[config.mk]
export PLATFORM = asap7
export DESIGN_NAME = bcd_ascii_tx
export DESIGN_NICKNAME = d
export VERILOG_FILES = /design/src/rtl/bcd_ascii_pkg.sv /design/src/rtl/digit_to_ascii.sv /design/src/rtl/bcd_ascii_tx.sv
export SDC_FILE = /design/constraint.sdc
export NUM_CORES = 1
export LEC_CHECK = 0
export BUFFER_PORTS_ARGS = -buffer_cell BUFx4_ASAP7_75t_R
export CAP_MARGIN = 40
export CELL_PAD_IN_SITES_DETAIL_PLACEMENT = 1
export CELL_PAD_IN_SITES_GLOBAL_PLACEMENT = 2
export CORE_MARGIN = 2
export CORE_UTILIZATION = 34
export CORNER = TC
export DETAILED_ROUTE_END_ITERATION = 8
export GPL_TIMING_DRIVEN = 1
export PLACE_DENSITY_LB_ADDON = 0.1
export SETUP_SLACK_MARGIN = 50.0
export SLEW_MARGIN = 10
export SYNTH_ARGS = -nofsm -noshare
export SYNTH_HDL_FRONTEND = slang
export SYNTH_SLANG_ARGS = --single-unit
[constraint.sdc]
# times in ps, capacitances in fF
create_clock -name clk -period 340 [get_ports clk]
set_clock_uncertainty 15 [all_clocks]
set_input_delay 34 -clock clk [delete_from_list [all_inputs] [get_ports clk]]
set_output_delay 34 -clock clk [all_outputs]
set_load 3 [all_outputs]
[src/rtl/bcd_ascii_pkg.sv]
// Shared types and constants for the BCD-to-ASCII byte serialiser.
// Holds the frame FSM encoding, the ASCII character codes and the hundreds-digit legalisation helper.
package bcd_ascii_pkg;

    typedef enum logic [2:0] {
        S_IDLE = 3'd0,
        S_HUND = 3'd1,
        S_TENS = 3'd2,
        S_ONES = 3'd3,
        S_CR   = 3'd4,
        S_LF   = 3'd5
    } state_t;

    localparam logic [7:0] ASCII_ZERO = 8'h30;
    localparam logic [7:0] ASCII_ERR  = 8'h3F;
    localparam logic [7:0] ASCII_CR   = 8'h0D;
    localparam logic [7:0] ASCII_LF   = 8'h0A;

    // Hundreds is a 2-bit field; value 3 is illegal, so widen it to a nibble
    // that the shared digit encoder maps to the error character.
    function automatic logic [3:0] hund_digit(input logic [1:0] h);
        return (h == 2'd3) ? 4'hF : {2'b00, h};
    endfunction

endpackage

[src/rtl/digit_to_ascii.sv]
// Purpose: maps one BCD digit to its ASCII character, non-decimal nibbles to '?'.
// Latency: purely combinational.
// Backpressure: none; the caller holds the digit stable while a byte is stalled.
module digit_to_ascii
    import bcd_ascii_pkg::*;
(
    input  logic [3:0] digit,
    output logic [7:0] ascii
);

    always_comb begin
        ascii = ASCII_ZERO + {4'b0000, digit};
        if (digit > 4'd9) begin
            ascii = ASCII_ERR;
        end
    end

endmodule

[src/rtl/bcd_ascii_tx.sv]
// Purpose: serialises a captured 3-digit BCD value as ASCII (plus optional CR/LF) onto a valid/ready byte stream.
// Latency: first byte valid 1 cycle after start; done pulses 1 cycle after the last handshake.
// Backpressure: tx_ready low stalls the current byte with tx_data/tx_valid held; BCD_ASCII_BLANK_EN suppresses leading zeros.
module bcd_ascii_tx
    import bcd_ascii_pkg::*;
#(
    parameter bit SEND_CR = 1'b1,
    parameter bit SEND_LF = 1'b1
) (
    input  logic       clk,
    input  logic       clr,
    input  logic [9:0] bcd_in,
    input  logic       start,
    output logic       busy,
    output logic [7:0] tx_data,
    output logic       tx_valid,
    input  logic       tx_ready,
    output logic       done
);

    state_t     state;
    state_t     state_nxt;
    logic [9:0] bcd_q;
    logic       done_q;
    logic       hs;
    logic [3:0] digit_sel;
    logic [7:0] digit_ascii;

    assign hs = tx_valid & tx_ready;

    always_ff @(posedge clk) begin
        if (clr) begin
            state  <= S_IDLE;
            bcd_q  <= '0;
            done_q <= 1'b0;
        end else begin
            state  <= state_nxt;
            if (state == S_IDLE && start) begin
                bcd_q <= bcd_in;
            end
            // Character states only fall back to IDLE on their final handshake.
            done_q <= (state != S_IDLE) && (state_nxt == S_IDLE);
        end
    end

    always_comb begin
        state_nxt = state;
        unique case (state)
            S_IDLE: begin
                if (start) begin
`ifdef BCD_ASCII_BLANK_EN
                    if (bcd_in[9:8] != 2'd0) begin
                        state_nxt = S_HUND;
                    end else if (bcd_in[7:4] != 4'd0) begin
                        state_nxt = S_TENS;
                    end else begin
                        state_nxt = S_ONES;
                    end
`else
                    state_nxt = S_HUND;
`endif
                end
            end
            S_HUND: if (hs) state_nxt = S_TENS;
            S_TENS: if (hs) state_nxt = S_ONES;
            S_ONES: begin
                if (hs) begin
                    if (SEND_CR) begin
                        state_nxt = S_CR;
                    end else if (SEND_LF) begin
                        state_nxt = S_LF;
                    end else begin
                        state_nxt = S_IDLE;
                    end
                end
            end
            S_CR: begin
                if (hs) begin
                    state_nxt = SEND_LF ? S_LF : S_IDLE;
                end
            end
            S_LF:    if (hs) state_nxt = S_IDLE;
            default: state_nxt = S_IDLE;
        endcase
    end

    always_comb begin
        digit_sel = bcd_q[3:0];
        unique case (state)
            S_HUND:  digit_sel = hund_digit(bcd_q[9:8]);
            S_TENS:  digit_sel = bcd_q[7:4];
            default: digit_sel = bcd_q[3:0];
        endcase
    end

    digit_to_ascii u_digit (
        .digit (digit_sel),
        .ascii (digit_ascii)
    );

    always_comb begin
        busy     = (state != S_IDLE);
        tx_valid = (state != S_IDLE);
        tx_data  = 8'h00;
        unique case (state)
            S_HUND, S_TENS, S_ONES: tx_data = digit_ascii;
            S_CR:                   tx_data = ASCII_CR;
            S_LF:                   tx_data = ASCII_LF;
            default:                tx_data = 8'h00;
        endcase
        done = done_q;
    end

endmodule

==> impl_metrics.csv, run 1 <==
group,metric,value,unit
drt,wl,261,um
yosys,ys.flop_type,"DFFHQNx1",
floorplan,dieHeight,9.88,um
grt,grt_remaining_overflow,0,
timing,fin_crit,329,ps
critical_path,start_kind,"flop",
final_layout,final_common_cell,"BUFx4",
yosys,netlist_area,11.8,um^2
timing,fin_ws,11.2,ps
clock_tree,clkSinkCount,14,
job,drv_cap,0,
clock_tree,clk_latency,43,ps
clock_tree,path_clk_slew,28,ps
critical_path,crit_required,291,ps
timing,slew_violations,0,
grt,grt_pass1_wl,432,um
drt,firstDrtPassIters,3,
hold_path,min_path_type,"in2reg",
critical_path,path_class,"reg2out",
final_layout,diodes,0,
clock_tree,numCtsBuffers,3,
final_layout,layout_common_cells,"18 x BUFx4, 14 x NAND2x1, 12 x OA211x2, 12 x DFFHQNx1, 8 x OR3x1",
timing,final.period_utilization,96.7,%
yosys,yosysWarningCount,1,
critical_path,worstPathArrival,280,ps
floorplan,num_io_pins,25,
grt,busiest_layer,"M2",
final_layout,drive_above_1_share,54.0,%
timing,whs,3.87,ps
drt,ant_nets,0,
drt,post_drt_wl_per_cell,1.57,um
final_layout,layoutNonFillerInstCount,166,
drt,drc_errors,0,
yosys,async_flop_share,0,%
critical_path,end_kind,"primary output",
yosys,syn_inst,97,
drt,m2_length,109,um
floorplan,die_w,9.88,um
grt,grt_util_m4,1.93,%
final_layout,nets,139,
yosys,ys_ff_latch,14,
critical_path,critPathMaxFanout,6,
timing,clock.fmax,3040,MHz
timing,tightest_slew,73.6,ps
placement,place_inst,156,
floorplan,initial_core_util,35.9,%
placement,dp_slack,41.4,ps
timing,max_slew_margin,77.0,%
floorplan,rows,21,
yosys,ys_types,22,
clock_tree,cts_tree,"done",
yosys,postSynthAreaPerCell,0.121,um^2
final_layout,final_core_util,48.9,%
grt,use_m2,7.23,%
timing,tns,0,ps
timing,grt_setup_unrepaired,"yes",
placement,place.gp.congestion,0.470,
floorplan,core_region_area,32.8,um^2
drt,dr_wl_m4,18,um
timing,setup_viol,0,
drt,routed_via_density,5.63,
placement,place_area,14.8,um^2
grt,grt_max_degree,21,
grt,grt_pass1_vias,938,
run_status,status,"complete, no violations",
drt,drt_iter0_drc,15,
yosys,synth_seq_area_share,34.7,%
final_layout,area_delta_synth_final,36.1,%
placement,dp_hpwl,206,um
pwr,total_power,140,uW
grt,grtUsagem3,6.21,%
clock_tree,cts_max_level,1,
timing,finalHoldViolations,0,
pwr,p_leak,15.6,nW
placement,port_buffers,22,
clock_tree,cts_max_path_buffers,2,
drt,wl_m3,119,um
drt,via_count,935,
pwr,cellPowerDensity,8720,nW/um^2
floorplan,die_area,97.7,um^2
final_layout,design_area,16.0,um^2
grt,grt_usage,3.42,%
clock_tree,root_buffer,"BUFx2",
pwr,peakVddDrop,3910,uV
## layer usage
layer  up-vias  part of all wire (%)
M7           -                     0
M3          40                    46
M4          19                   6.9
M5           0                   5.0
M2         489                    42
M1         387                     -
M6           0                     0
## Yosys cell counts (3+ instances only)
cell type  count  area (um^2)
INVx1          4        0.175
AO21x1         6        0.525
DFFHQNx1      14         4.08
OA21x2         5        0.510
OR2x2          4        0.350
NAND2x1       15         1.31
OA211x2       12         1.40
AND3x1         4        0.350
BUFx2          6        0.437
BUFx3          3        0.262
OR3x1          8        0.700
AND2x2         3        0.262
## sequential cells by signal (all words and copies together) (netlist names)
signal / flops
state: 3
done: 1
bcd_q: 10
## worst max-delay path: stages, from the launching register on
cell and delay [ps]:
DFFHQNx2 84, BUFx6f 30, BUFx6f 18, OR3x1 27
OA211x2 37, OAI22x1 17, BUFx6f 21
## what timing repair did
item	in CTS	in global routing
pin swaps	6	5
endpoints found under the hold margin	1	0
hold buffers	1	0
setup endpoints to repair	4	4
resized for setup	13	0
setup buffers	4	1
## where the power goes
group	internal, mW	switching, mW	total, mW
Sequential	0.0550	0.00470	0.0597
Combinational	0.0278	0.0213	0.0491
Clock	0.0144	0.0163	0.0308
## kinds of logic (layout without fill, tap and decap cells)
logic type	count (synthesis)	count (layout)	synth area share, %
AND/OR/NAND/NOR	39	39	29.4
buffers and inverters	16	42	9.91
other	1	2	0.372
flip-flops	14	14	34.7
AO/OA/AOI/OAI	27	27	25.7
## cell type report
| class | instances | area (um^2) |
|---|---|---|
| Clock buffer | 4 | 0.335 |
| Fill cell | 237 | 16.8 |
| Inverter | 6 | 0.321 |
| Multi-Input combinational cell | 66 | 6.53 |
| Sequential cell | 14 | 4.11 |
| Tap cell | 42 | 1.22 |
| Tie cell | 2 | 0.0875 |
| Timing Repair Buffer | 32 | 3.40 |
## worst paths after layout
path | from | to | slack [ps] | cells after the start
setup / recovery | state[1]$_SDFF_PP0_ | tx_data[0] | 11 | 6
hold / removal | clr | state[2]$_SDFF_PP0_ | 4 | 3
hold reg to reg | state[2]$_SDFF_PP0_ | state[1]$_SDFF_PP0_ | 57 | 1
setup reg to reg | state[1]$_SDFF_PP0_ | bcd_q[9]$_SDFFE_PP0P_ | 75 | 6
No activity file was read; power rests on OpenSTA's default activity.
==> inputs of run 2 (changes only) <==
--- a/config.mk
+++ b/config.mk
@@ -5,12 +5,13 @@
 export SDC_FILE = /design/constraint.sdc
 export NUM_CORES = 1
 export LEC_CHECK = 0
+export ABC_CLOCK_PERIOD_IN_PS = 340
 export BUFFER_PORTS_ARGS = -buffer_cell BUFx4_ASAP7_75t_R
 export CAP_MARGIN = 40
 export CELL_PAD_IN_SITES_DETAIL_PLACEMENT = 1
 export CELL_PAD_IN_SITES_GLOBAL_PLACEMENT = 2
 export CORE_MARGIN = 2
-export CORE_UTILIZATION = 34
+export CORE_UTILIZATION = 35
 export CORNER = TC
 export DETAILED_ROUTE_END_ITERATION = 8
 export GPL_TIMING_DRIVEN = 1
@@ -19,4 +20,6 @@
 export SLEW_MARGIN = 10
 export SYNTH_ARGS = -nofsm -noshare
 export SYNTH_HDL_FRONTEND = slang
+export SYNTH_HIERARCHICAL = 1
+export SYNTH_MINIMUM_KEEP_SIZE = 0
 export SYNTH_SLANG_ARGS = --single-unit
==> impl_metrics.csv, run 2 <==
group,metric,value,unit
critical_path,start_kind,"flop",
timing,tns,-0.746,ps
yosys,postSynthAreaPerCell,0.115,um^2
yosys,syn_inst,112,
timing,fin_crit,341,ps
pwr,clockPowerShare,20.9,%
grt,busiest_layer,"M2",
critical_path,worstPathArrival,292,ps
drt,routed_via_density,5.61,
critical_path,end_kind,"primary output",
clock_tree,root_buffer,"BUFx2",
pwr,total_power,147,uW
drt,via_count,982,
final_layout,final_common_cell,"BUFx4",
clock_tree,cts_max_level,1,
final_layout,layout_common_cells,"18 x BUFx4, 17 x INVx1, 13 x DFFHQNx1",
floorplan,die_w,10.1,um
final_layout,nets,148,
grt,grtUsagem3,6.16,%
clock_tree,clk_latency,42,ps
clock_tree,numCtsBuffers,3,
timing,max_slew_margin,76.5,%
critical_path,critPathMaxFanout,6,
clock_tree,clkSinkCount,14,
pwr,peakVddDrop,1880,uV
pwr,sw_frac_of_total,30.7,%
drt,drt_iter0_drc,41,
floorplan,rows,21,
grt,grt_max_degree,17,
pwr,cellPowerDensity,8880,nW/um^2
drt,wl,280,um
critical_path,regToRegSetupSlack,79,ps
yosys,ys_ff_latch,14,
run_status,violations,"setup timing",
clock_tree,cts_max_path_buffers,2,
placement,dp_hpwl,223,um
yosys,async_flop_share,0,%
timing,whs,5.71,ps
drt,firstDrtPassIters,3,
clock_tree,path_clk_slew,27,ps
floorplan,die_area,102,um^2
pwr,p_leak,15.4,nW
drt,post_drt_wl_per_cell,1.60,um
yosys,synthTopCellsByCount,"17 x INVx1, 14 x DFFHQNx1, 11 x OA211x2, 11 x OR2x2, 10 x AO21x1",
grt,grt_util_m4,2.01,%
critical_path,r2r_start,"state[1]$_SDFF_PP0_",
timing,setup_viol,1,
grt,grt_usage,3.43,%
yosys,ys_types,26,
grt,grt_pass1_wl,446,um
final_layout,drive_above_1_share,51.1,%
timing,clock.fmax,2930,MHz
final_layout,diodes,0,
job,drv_cap,0,
yosys,netlist_area,12.9,um^2
grt,grt_remaining_overflow,0,
hold_path,hp-start,"clr",
pwr,p_comb_share,39.1,%
yosys,yosys.area.top_type_share,31.6,%
grt,grt_pass1_vias,933,
placement,place.gp.congestion,0.476,
final_layout,design_area,16.6,um^2
grt,use_m2,7.38,%
floorplan,num_io_pins,25,
timing,finalHoldViolations,0,
clock_tree,cts_tree,"done",
drt,ant_nets,0,
drt,drc_errors,0,
timing,grt_setup_unrepaired,"yes",
floorplan,initial_core_util,38.0,%
clock_tree,cts-hold-fix-buffers,0,
hold_path,min_path_type,"in2reg",
hold_path,holdPathEnd,"state[0]$_SDFF_PP0_",
final_layout,n_fill_cell,249,
floorplan,core_region_area,34.0,um^2
yosys,synth.most_common_cell,"INVx1",
critical_path,r2r-end,"bcd_q[3]$_SDFFE_PP0P_",
critical_path,path_class,"reg2out",
timing,final.period_utilization,100,%
timing,fin_ws,-0.746,ps
placement,port_buffers,22,
pwr,p_sw,45.1,uW
run_status,status,"finished with violations",
pwr,p_int,102,uW
timing,slew_violations,0,
final_layout,area_delta_synth_final,28.3,%
yosys,ys.flop_type,"DFFHQNx1",
hold_path,hold_depth,3,
final_layout,largest_register,"bcd_q",
pwr,pwr-share-seq,40.0,%
critical_path,crit_required,291,ps
final_layout,largest_register_ffs,10,
critical_path,rr_worst_depth,4,
yosys,yosysTopAreaCell,"DFFHQNx1",
floorplan,dieHeight,10.1,um
yosys,yosysWarningCount,33,
placement,place_area,15.5,um^2
yosys,synth.area.top_cells,"DFFHQNx1 32%, OA211x2 9.9%, OR2x2 7.4%",
timing,tightest_slew,75.3,ps
yosys,synth_seq_area_share,31.6,%
run 2: area by class of cell:
cell class,count,area [um^2],area share (%)
Multi-Input combinational cell,66,7.06,42.6
Sequential cell,14,4.10,24.7
Timing Repair Buffer,28,2.95,17.8
Tap cell,42,1.22,7.39
Inverter,17,0.744,4.49
Clock buffer,4,0.335,2.02
Tie cell,4,0.175,1.06
run 2: worst max-delay path: stages (launching register included):
cell      delay [ps]
DFFHQNx2          77
XOR2x2            45
AO21x1            24
NAND3x1           14
OR2x2             25
AO21x2            23
AO21x1            22
BUFx6f            19
run 2: worst max-delay path by stage:
stage                                   start          to  slack [ps]  cells past startpoint
after floorplan           state[0]$_SDFF_PP0_  tx_data[0]          52                      7
after global placement    state[1]$_SDFF_PP0_  tx_data[0]          37                      7
after detailed placement  state[1]$_SDFF_PP0_  tx_data[0]          34                      7
after CTS                 state[0]$_SDFF_PP0_  tx_data[0]          -3                      7
after global routing      state[0]$_SDFF_PP0_  tx_data[0]          -8                      7
final                     state[0]$_SDFF_PP0_  tx_data[0]        -0.7                      7
run 2: cell families after synthesis:
family / count (synthesis) / synth area share [%]
DFF: 14 / 31.6
AOI/OAI and AO/OA: 32 / 27.4
xor gates and xnor gates: 1 / 1.24
and+or+nand+nor: 33 / 24.0
buffers and inverters: 30 / 15.0
other: 2 / 0.677
run 2: stage by stage:
step / util (%) / setup slack (ps) / cells
floorplan: - / 51.9 / 114
global placement: 45.7 / 37.3 / 168
detailed placement: 45.7 / 33.9 / 168
CTS: 48.1 / -3.13 / 174
global route: 48.8 / -8.09 / 175
finish: 48.8 / -0.746 / 175
run 2: metal layers:
layer	wire length [um]	vias to the layer above	share of wire, %
M3	121	38	43
M6	0	0	0
M7	0	-	0
M4	27	14	9.6
M5	13	0	4.6
M1	-	411	-
M2	118	519	42
run 2: repair_timing:
action,in CTS,in global routing
setup endpoints to repair,6,8
setup buffers,2,1
pin swaps,7,3
resized for setup,10,2
run 2: power by group through the flow:
| stage | Sequential (mW) | Clock, mW | Combinational (mW) |
|---|---|---|---|
| floorplan | 0.0595 | 0 | 0.0450 |
| global placement | 0.0608 | 0 | 0.0535 |
| detailed placement | 0.0609 | 0 | 0.0538 |
| CTS | 0.0588 | 0.0312 | 0.0573 |
| global route | 0.0592 | 0.0327 | 0.0604 |
| finish | 0.0588 | 0.0308 | 0.0576 |
==> inputs of run 3 (changes only) <==
--- a/config.mk
+++ b/config.mk
@@ -11,12 +11,13 @@
 export CELL_PAD_IN_SITES_DETAIL_PLACEMENT = 1
 export CELL_PAD_IN_SITES_GLOBAL_PLACEMENT = 2
 export CORE_MARGIN = 2
-export CORE_UTILIZATION = 35
+export CORE_UTILIZATION = 36
 export CORNER = TC
+export CTS_BUF_LIST = BUFx8_ASAP7_75t_R
 export DETAILED_ROUTE_END_ITERATION = 8
 export GPL_TIMING_DRIVEN = 1
 export PLACE_DENSITY_LB_ADDON = 0.1
-export SETUP_SLACK_MARGIN = 50.0
+export SETUP_SLACK_MARGIN = 2.0
 export SLEW_MARGIN = 10
 export SYNTH_ARGS = -nofsm -noshare
 export SYNTH_HDL_FRONTEND = slang
==> impl_metrics.csv, run 3 (synthesis gave the netlist of run 2 again) <==
group,metric,value,unit
drt,via_count,1018,
drt,drt_iter0_drc,13,
grt,grt_pass1_wl,473,um
clock_tree,cts_max_level,1,
clock_tree,root_buffer,"BUFx8",
grt,grt_max_degree,14,
timing,fin_ws,2.54,ps
drt,ant_nets,0,
timing,tightest_slew,76.7,ps
final_layout,layoutNonFillerInstCount,177,
timing,tns,0,ps
clock_tree,path_clk_slew,13,ps
timing,final.period_utilization,99.3,%
run_status,status,"complete, no violations",
grt,grt_usage,3.67,%
final_layout,diodes,0,
grt,grt_remaining_overflow,0,
critical_path,end_kind,"primary output",
pwr,p_leak,15.6,nW
critical_path,crit_chain,"NAND2x1 > OR4x1 > NAND3x1 > OR2x2 > AO21x2 > AO21x1 > BUFx6f",
hold_path,min_path_type,"in2reg",
critical_path,crit_required,291,ps
floorplan,dieHeight,9.99,um
hold_path,holdPathEnd,"state[0]$_SDFF_PP0_",
timing,slew_violations,0,
floorplan,die_w,9.99,um
timing,fin_crit,337,ps
drt,m2_length,125,um
floorplan,initial_core_util,38.7,%
timing,grt_setup_unrepaired,"yes",
critical_path,crit_slowest_cell,"DFFHQNx1",
final_layout,drive_above_1_share,49.6,%
drt,wl,299,um
timing,setup_viol,0,
clock_tree,clk_latency,43,ps
pwr,peakVddDrop,6020,uV
pwr,total_power,173,uW
timing,max_slew_margin,76.0,%
drt,routed_via_density,5.75,
placement,place.gp.congestion,0.477,
timing,clock.fmax,2960,MHz
placement,dp_hpwl,234,um
drt,post_drt_wl_per_cell,1.69,um
placement,place_area,15.6,um^2
hold_path,hp-start,"clr",
critical_path,path_class,"reg2out",
final_layout,area_delta_synth_final,29.5,%
floorplan,core_region_area,33.4,um^2
clock_tree,numCtsBuffers,3,
final_layout,design_area,16.7,um^2
floorplan,die_area,99.8,um^2
grt,grt_pass1_vias,1028,
final_layout,nets,150,
pwr,pwr-share-seq,34.2,%
critical_path,regToRegSetupSlack,76,ps
placement,dp_slack,33.7,ps
job,drv_cap,0,
critical_path,r2r_start,"state[0]$_SDFF_PP0_",
placement,port_buffers,22,
clock_tree,clkSinkCount,14,
floorplan,num_io_pins,25,
critical_path,critPathMaxFanout,4,
drt,top_layer,"M5",
drt,dr_wl_m4,22,um
clock_tree,cts_max_path_buffers,2,
critical_path,start_kind,"flop",
final_layout,layout_common_cells,"21 x BUFx4, 17 x INVx1, 14 x DFFHQNx1",
pwr,sw_frac_of_total,26.5,%
pwr,p_comb_share,32.6,%
clock_tree,cts_tree,"done",
placement,place_inst,169,
critical_path,r2r-end,"bcd_q[2]$_SDFFE_PP0P_",
hold_path,hold_depth,3,
final_layout,final_common_cell,"BUFx4",
drt,firstDrtPassIters,3,
critical_path,worstPathArrival,288,ps
timing,finalHoldViolations,0,
clock_tree,cts-hold-fix-buffers,0,
pwr,p_sw,45.8,uW
timing,whs,10.3,ps
final_layout,largest_register_ffs,10,
final_layout,largest_register,"bcd_q",
pwr,clockPowerShare,33.2,%
drt,wl_m3,137,um
floorplan,rows,21,
critical_path,cp_slowest_stage_delay,67,ps
final_layout,final_core_util,50.1,%
critical_path,rr_worst_depth,5,
drt,drc_errors,0,
pwr,cellPowerDensity,10300,nW/um^2
pwr,p_int,127,uW
## run 3: cell count changes in the layout (fill, tap and decap cells not counted)
cell	previous run	this run
AND2x2	1	2
AND2x4	1	0
BUFx2	3	0
BUFx3	6	8
BUFx4	18	21
BUFx4f	1	0
BUFx6f	4	1
BUFx8	0	4
DFFHQNx1	13	14
DFFHQNx2	1	0
NAND2x1	3	4
NAND2x2	1	0
NAND3x1	1	2
NAND3x2	1	0
## run 3: what timing repair did
item / 4_1_cts / 5_1_grt
resized for setup: 1 / 1
endpoints found under the hold margin: 0 / 0
pin swaps: 4 / 2
endpoints found under the setup margin: 1 / 2
setup buffers: 3 / 2
## run 3: worst max-delay path by stage
stage	startpoint	end	cells past startpoint
final	state[2]$_SDFF_PP0_	tx_data[0]	7
after global routing	state[2]$_SDFF_PP0_	tx_data[0]	7
after CTS	state[2]$_SDFF_PP0_	tx_data[0]	7
after detailed placement	state[1]$_SDFF_PP0_	tx_data[0]	7
after global placement	state[1]$_SDFF_PP0_	tx_data[0]	7
after floorplan	state[0]$_SDFF_PP0_	tx_data[0]	7
## run 3: critical path, delay by kind of cell, from the launching register on
kind / cells / cell delay, ps
AND/OR/NAND/NOR: 4 / 120
flip-flops: 1 / 67
AO/OA/AOI/OAI: 2 / 39
buffers and inverters: 1 / 18
## run 3: area by class of cell
cell class / count / area, um^2
Inverter: 17 / 0.744
Multi-Input combinational cell: 66 / 6.81
Tie cell: 4 / 0.175
Sequential cell: 14 / 4.08
Tap cell: 42 / 1.22
Clock buffer: 4 / 0.700
Fill cell: 243 / 16.7
Timing Repair Buffer: 30 / 2.99
## run 3: power by group through the flow
stage               logic (mW)  registers [mW]  clock network [mW]
floorplan               0.0450          0.0595                   0
global placement        0.0537          0.0608                   0
detailed placement      0.0543          0.0607                   0
CTS                     0.0559          0.0592              0.0573
global route            0.0593          0.0594              0.0586
finish                  0.0563          0.0591              0.0573
## run 3: metal layers
layer / track usage [%] / up-vias
M3: 7.22 / 40
M1: - / 416
M5: 1.24 / 0
M4: 2.16 / 12
M6: 0 / 0
M7: 0 / -
M2: 7.25 / 550
